==> config.mk <==
export PLATFORM = asap7
export DESIGN_NAME = fir_decim
export DESIGN_NICKNAME = d
export VERILOG_FILES = /design/src/rtl/fir_decim.sv
export SDC_FILE = /design/constraint.sdc
export NUM_CORES = 2
export LEC_CHECK = 0
export CAP_MARGIN = 25
export CORE_AREA = 1 1 50.9 71
export CORNER = BC
export CTS_CLUSTER_SIZE = 28
export DETAILED_ROUTE_END_ITERATION = 16
export DIE_AREA = 0 0 51.9 72
export DONT_BUFFER_PORTS = 1
export PLACE_DENSITY_LB_ADDON = 0.15
export REMOVE_ABC_BUFFERS = 1
export SYNTH_ARGS = -nofsm -noshare
export SYNTH_HDL_FRONTEND = slang
export SYNTH_SLANG_ARGS = --single-unit
==> constraint.sdc <==
# times in ps, capacitances in fF
create_clock -name clk -period 830 [get_ports clk]
set_clock_uncertainty 15 [all_clocks]
set_input_delay 207.5 -clock clk [delete_from_list [all_inputs] [get_ports clk]]
set_output_delay 207.5 -clock clk [all_outputs]
set_load 2 [all_outputs]
==> src/rtl/fir_decim.sv <==
// fir_decim: decimating FIR filter.
// Accepted samples shift into a NUM_TAPS-deep delay line. Every DECIM-th
// accepted sample triggers an output. The trigger is flagged on its own edge,
// the products are registered on the next edge, and the reduced sum is
// registered into out on the edge after that, with out_valid pulsed for one
// cycle. Out therefore appears two cycles after the triggering edge.
// Optional macro FIR_DECIM_SAT_EN: saturate the shifted sum to the output
// range instead of keeping only its low DATA_WIDTH bits.
module fir_decim #(
   parameter int DATA_WIDTH      = 5,
   parameter int TAP_COEFF_WIDTH = 5,
   parameter int NUM_TAPS        = 50,
   parameter int DECIM           = 2
) (
   input  logic                              clk,
   input  logic                              rst,
   input  logic signed [DATA_WIDTH-1:0]      in,
   input  logic                              in_valid,
   input  logic signed [TAP_COEFF_WIDTH-1:0] tap_coeffs [NUM_TAPS],
   output logic signed [DATA_WIDTH-1:0]      out,
   output logic                              out_valid
);

   localparam int PROD_W  = DATA_WIDTH + TAP_COEFF_WIDTH;
   localparam int SUM_W   = PROD_W + $clog2(NUM_TAPS);
   localparam int PHASE_W = $clog2(DECIM);
   localparam int SHIFT   = TAP_COEFF_WIDTH - 1;

   logic signed [DATA_WIDTH-1:0] delay_reg [NUM_TAPS];
   logic signed [PROD_W-1:0]     prod_reg  [NUM_TAPS];
   logic [PHASE_W-1:0]           phase_reg;
   logic                         trig_reg;
   logic                         prod_valid_reg;
   logic                         trigger;
   logic signed [SUM_W-1:0]      sum;
   logic signed [DATA_WIDTH-1:0] reduced;

   // A sample that lands on the last phase completes one decimation period.
   assign trigger = in_valid && (phase_reg == PHASE_W'(DECIM - 1));

   // Delay line: newest sample enters at index 0, shifts only on accepted samples.
   genvar gi;
   generate
      for (gi = 0; gi < NUM_TAPS; gi++) begin : g_delay
         if (gi == 0) begin : g_head
            // Head of the delay line takes the incoming sample.
            always_ff @(posedge clk) begin
               if (rst) begin
                  delay_reg[gi] <= '0;
               end else if (in_valid) begin
                  delay_reg[gi] <= in;
               end
            end
         end else begin : g_tail
            // Each later tap takes the previous tap's sample.
            always_ff @(posedge clk) begin
               if (rst) begin
                  delay_reg[gi] <= '0;
               end else if (in_valid) begin
                  delay_reg[gi] <= delay_reg[gi-1];
               end
            end
         end
      end
   endgenerate

   // Phase counter and trigger flag; both advance only on accepted samples.
   always_ff @(posedge clk) begin
      if (rst) begin
         phase_reg <= '0;
         trig_reg  <= 1'b0;
      end else begin
         trig_reg <= trigger;
         if (in_valid) begin
            if (phase_reg == PHASE_W'(DECIM - 1)) begin
               phase_reg <= '0;
            end else begin
               phase_reg <= phase_reg + PHASE_W'(1);
            end
         end
      end
   end

   // Stage 1: one registered product per tap, using the delay line that now
   // holds the triggering sample at index 0 and the current coefficients.
   generate
      for (gi = 0; gi < NUM_TAPS; gi++) begin : g_prod
         // Products are datapath only; prod_valid_reg qualifies them.
         always_ff @(posedge clk) begin
            if (trig_reg) begin
               prod_reg[gi] <= PROD_W'(tap_coeffs[gi]) * PROD_W'(delay_reg[gi]);
            end
         end
      end
   endgenerate

   // Stage 1 valid flag, cleared by reset so in-flight triggers are dropped.
   always_ff @(posedge clk) begin
      if (rst) begin
         prod_valid_reg <= 1'b0;
      end else begin
         prod_valid_reg <= trig_reg;
      end
   end

   // Full-precision sum of all products.
   always_comb begin
      sum = '0;
      for (int k = 0; k < NUM_TAPS; k++) begin
         sum = sum + SUM_W'(prod_reg[k]);
      end
   end

`ifdef FIR_DECIM_SAT_EN
   localparam logic signed [SUM_W-1:0] SAT_MAX = SUM_W'(2 ** (DATA_WIDTH - 1) - 1);
   localparam logic signed [SUM_W-1:0] SAT_MIN = ~SAT_MAX;
   logic signed [SUM_W-1:0] shifted;

   // Rescale and clamp to the representable output range.
   always_comb begin
      shifted = sum >>> SHIFT;
      if (shifted > SAT_MAX) begin
         reduced = SAT_MAX[DATA_WIDTH-1:0];
      end else if (shifted < SAT_MIN) begin
         reduced = SAT_MIN[DATA_WIDTH-1:0];
      end else begin
         reduced = shifted[DATA_WIDTH-1:0];
      end
   end
`else
   // Rescale and keep the low bits (two's-complement wrap).
   always_comb begin
      reduced = DATA_WIDTH'(sum >>> SHIFT);
   end
`endif

   // Stage 2: register the reduced sum; out holds between pulses.
   always_ff @(posedge clk) begin
      if (rst) begin
         out       <= '0;
         out_valid <= 1'b0;
      end else begin
         out_valid <= prod_valid_reg;
         if (prod_valid_reg) begin
            out <= reduced;
         end
      end
   end

endmodule

==> metrics.txt <==
# TYPE chip_impl_metric gauge
chip_impl_metric{name="synth_warnings",unit=""} 1
chip_impl_metric{name="grt_max_degree",unit=""} 128
chip_impl_metric{name="max_clock_freq",unit="MHz"} 1286
chip_impl_metric{name="finalCritPeriodShare",unit=""} 0.9366
chip_impl_metric{name="buffers_and_inverters_on_the_worst_path",unit=""} 3
chip_impl_metric{name="cts_inserted_buffers",unit=""} 44
chip_impl_info{name="run_status",value="completed"} 1
chip_impl_metric{name="dp_hpwl",unit="um"} 22200
chip_impl_metric{name="groute.usage.overall",unit=""} 0.08467
chip_impl_metric{name="area_growth",unit="%"} 1.814
chip_impl_metric{name="floorplan.die.width",unit="um"} 51.90
chip_impl_metric{name="initial_utilization",unit=""} 0.2992
chip_impl_info{name="mostFrequentLayoutCells",value="INVx1 (1743), FAx1 (1066), AND2x2 (787)"} 1
chip_impl_metric{name="timing.critical_path.arrival",unit="ps"} 827
chip_impl_info{name="post-synth-top-area-cell",value="FAx1"} 1
chip_impl_metric{name="setup_ws",unit="ps"} 52.61
chip_impl_metric{name="drt-wirelength-per-cell",unit="um"} 2.962
chip_impl_metric{name="fp.coreArea",unit="um^2"} 3472
chip_impl_metric{name="via_count",unit=""} 64940
chip_impl_metric{name="max_incr_delay_on_cp",unit="ps"} 72
chip_impl_info{name="critical_path.top_delay_family",value="adder cells"} 1
chip_impl_metric{name="syn-instance-count",unit=""} 8620
chip_impl_metric{name="worst_slew_pin_slew",unit="ps"} 280.2
chip_impl_metric{name="post-cts-setup-buffers",unit=""} 0
chip_impl_info{name="critical-path-top-cell-by-count",value="FAx1"} 1
chip_impl_metric{name="pre_cts_ws",unit="ps"} 36.32
chip_impl_info{name="yosys_most_used_dff",value="DFFHQNx1"} 1
chip_impl_metric{name="dp_cells",unit=""} 8890
chip_impl_metric{name="cts_sinks",unit=""} 709
chip_impl_metric{name="cts_max_level",unit=""} 2
chip_impl_info{name="final_common_cell",value="INVx1"} 1
chip_impl_metric{name="synth.distinct_cells",unit=""} 37
chip_impl_metric{name="postSynth.asyncResetShare",unit=""} 0
chip_impl_metric{name="report.final.hold_viol_count",unit=""} 0
chip_impl_metric{name="die_height",unit="um"} 72
chip_impl_metric{name="total_overflow_reported_by_the_global_router",unit=""} 0
chip_impl_metric{name="largest_register_ffs",unit=""} 450
chip_impl_metric{name="drive_above_1_share",unit=""} 0.3308
chip_impl_metric{name="post_drt_via_cell_ratio",unit=""} 7.238
chip_impl_metric{name="clkTransAtPathRegs",unit="ps"} 17
chip_impl_metric{name="maxCapViolCount",unit=""} 0
chip_impl_metric{name="io_buffer_count",unit=""} 0
chip_impl_metric{name="number_of_placement_rows",unit=""} 258
chip_impl_info{name="synth_area_leaders",value="FAx1 (21%), DFFHQNx1 (20%), XNOR2x2 (8.6%), INVx1 (7.3%), AND2x2 (6.6%)"} 1
chip_impl_info{name="setup_repair_after_global_routing_missed_its_margin",value="false"} 1
chip_impl_metric{name="global_routing_m3_resource_utilization",unit=""} 0.1930
chip_impl_metric{name="diodes",unit=""} 0
chip_impl_metric{name="vias_in_the_first_global_route",unit=""} 62700
chip_impl_info{name="crit_chain",value="INVx1, FAx1, FAx1, FAx1, INVx1, FAx1, FAx1, FAx1, FAx1, FAx1, INVx1, FAx1, XNOR2x1, XNOR2x2, XNOR2x2, XNOR2x2, XNOR2x1, XNOR2x1, XNOR2x1, XNOR2x1, AOI21x1"} 1
chip_impl_metric{name="global_route_wire_length_before_repair",unit="um"} 39140
chip_impl_metric{name="final_net_count",unit=""} 9617
chip_impl_metric{name="finalSetupViolations",unit=""} 0
chip_impl_metric{name="critical_path_required",unit="ps"} 880
chip_impl_metric{name="netlist_area",unit="um^2"} 1039
chip_impl_metric{name="cts.hold.buffers_added",unit=""} 0
chip_impl_metric{name="area_fraction_of_the_dominant_cell_type_after_synthesis",unit=""} 0.2094
chip_impl_metric{name="post_cts_resized",unit=""} 0
chip_impl_info{name="tritoncts",value="done"} 1
chip_impl_metric{name="drt_iter0_markers",unit=""} 1706
chip_impl_metric{name="insertion_delay",unit="ps"} 79
chip_impl_metric{name="antenna_violating_nets_post_route",unit=""} 0
chip_impl_metric{name="global_route.usage.m4",unit=""} 0.02723
chip_impl_metric{name="gp_routability_congestion",unit=""} 0.5928
chip_impl_info{name="hold_path.class",value="flop to flop"} 1
chip_impl_metric{name="layout.area.seq",unit="um^2"} 206.8
chip_impl_metric{name="first_pass_iters",unit=""} 5
chip_impl_metric{name="total_count_of_max_transition_violations_in_the_final_report",unit=""} 0
chip_impl_metric{name="slew_headroom",unit=""} 0.1244
chip_impl_info{name="critical_path.slowest_cell",value="FAx1"} 1
chip_impl_info{name="critPathKind",value="flop to flop"} 1
chip_impl_info{name="cts_root_buf",value="BUFx16f"} 1
chip_impl_metric{name="fin_cells",unit=""} 8971
chip_impl_metric{name="avgSynthCellArea",unit="um^2"} 0.1205
chip_impl_metric{name="ctsLongestPathBuffers",unit=""} 3
chip_impl_metric{name="die-area",unit="um^2"} 3737
chip_impl_info{name="grt-busiest-layer",value="M3"} 1
chip_impl_metric{name="drt_drc_violations_left",unit=""} 0
chip_impl_metric{name="synth-seq-area-share",unit=""} 0.1990
chip_impl_metric{name="critical_path.max_fanout",unit=""} 2
chip_impl_metric{name="multi_input_area",unit="um^2"} 723.9
chip_impl_info{name="setup.worst_path.start_class",value="flop"} 1
chip_impl_info{name="setup.worst_path.end_class",value="flop"} 1
chip_impl_metric{name="top_level_i_o_count",unit=""} 264
chip_impl_metric{name="grt_util_m2",unit=""} 0.1699
chip_impl_metric{name="fillers",unit=""} 16190
chip_impl_metric{name="postRouteWirelength",unit="um"} 26570
chip_impl_metric{name="synth.ff_latch_count",unit=""} 709
chip_impl_metric{name="min_period",unit="ps"} 777.4
final cells by class:
type / count / share of cell area
inverter: 1746 / 0.07227
tap: 646 / 0.01781
timing repair buffer: 59 / 0.006478
multi-input combinational: 5733 / 0.6844
clock buffer: 67 / 0.02252
sequential: 709 / 0.1955
clock inverter: 11 / 0.001089
cell families (layout without fill, tap and decap cells):
logic type | after synthesis | after routing | synth area share
simple gates | 2363 | 2363 | 0.2012
buf+inv | 2178 | 1883 | 0.1042
compound gates | 1343 | 1343 | 0.1401
fa+ha+maj | 1173 | 1173 | 0.2230
xor+xnor | 854 | 854 | 0.1325
flops | 709 | 709 | 0.1990
routing by layer:
layer,vias up,wire (um)
M7,-,0
M4,294,1966
M5,6,883
M2,38850,9251
M6,0,0
M1,23570,-
M3,2211,14470
path summary, 6_finish.rpt:
check / startpoint / to / slack (ps) / depth (start not counted)
max reg2reg: prod_reg[2][7] / out[4] / 53 / 21
min: prod_reg[17][2] / prod_reg[17][2] / 21 / 1
min reg2reg: prod_reg[17][2] / prod_reg[17][2] / 21 / 1
max: prod_reg[2][7] / out[4] / 53 / 21
cell usage after synthesis, types with 2 or more instances:
library cell  count
DFFHQNx1        709
MAJx2           107
NAND2x2           7
BUFx3            14
NAND2x1         690
AND5x1            2
OR3x1           148
XNOR2x2         554
AO22x1            2
AO221x1          16
XOR2x2          254
OR4x1            59
AO32x1           30
OAI21x1          97
OAI22x1           5
AND4x1           43
OA22x2            7
OR2x2            93
BUFx4f            3
AND2x2          787
INVx1          1745
XOR2x1            3
OA211x2         518
AOI21x1         114
AND2x4            4
XNOR2x1          43
FAx1           1066
NAND3x1           2
BUFx2           414
NOR2x1          284
AO21x1          271
AND3x1          243
OA21x2          282
through the flow:
stage | setup TNS (ps) | utilization | cell area, um^2 | hold WS [ps]
5_1_grt | 0 | 0.3047 | 1058 | 21.36
3_3_place_gp | 0 | 0.2972 | 1032 | 20.33
3_5_place_dp | 0 | 0.2972 | 1032 | 20.44
6_report | 0 | 0.3047 | 1058 | 20.64
4_1_cts | 0 | 0.3044 | 1057 | 20.81
2_1_floorplan | -1576290 | - | 1007 | 19.56
Power is not shown: default switching activity piles up to over one toggle a cycle in this logic, so the estimate is an artifact.
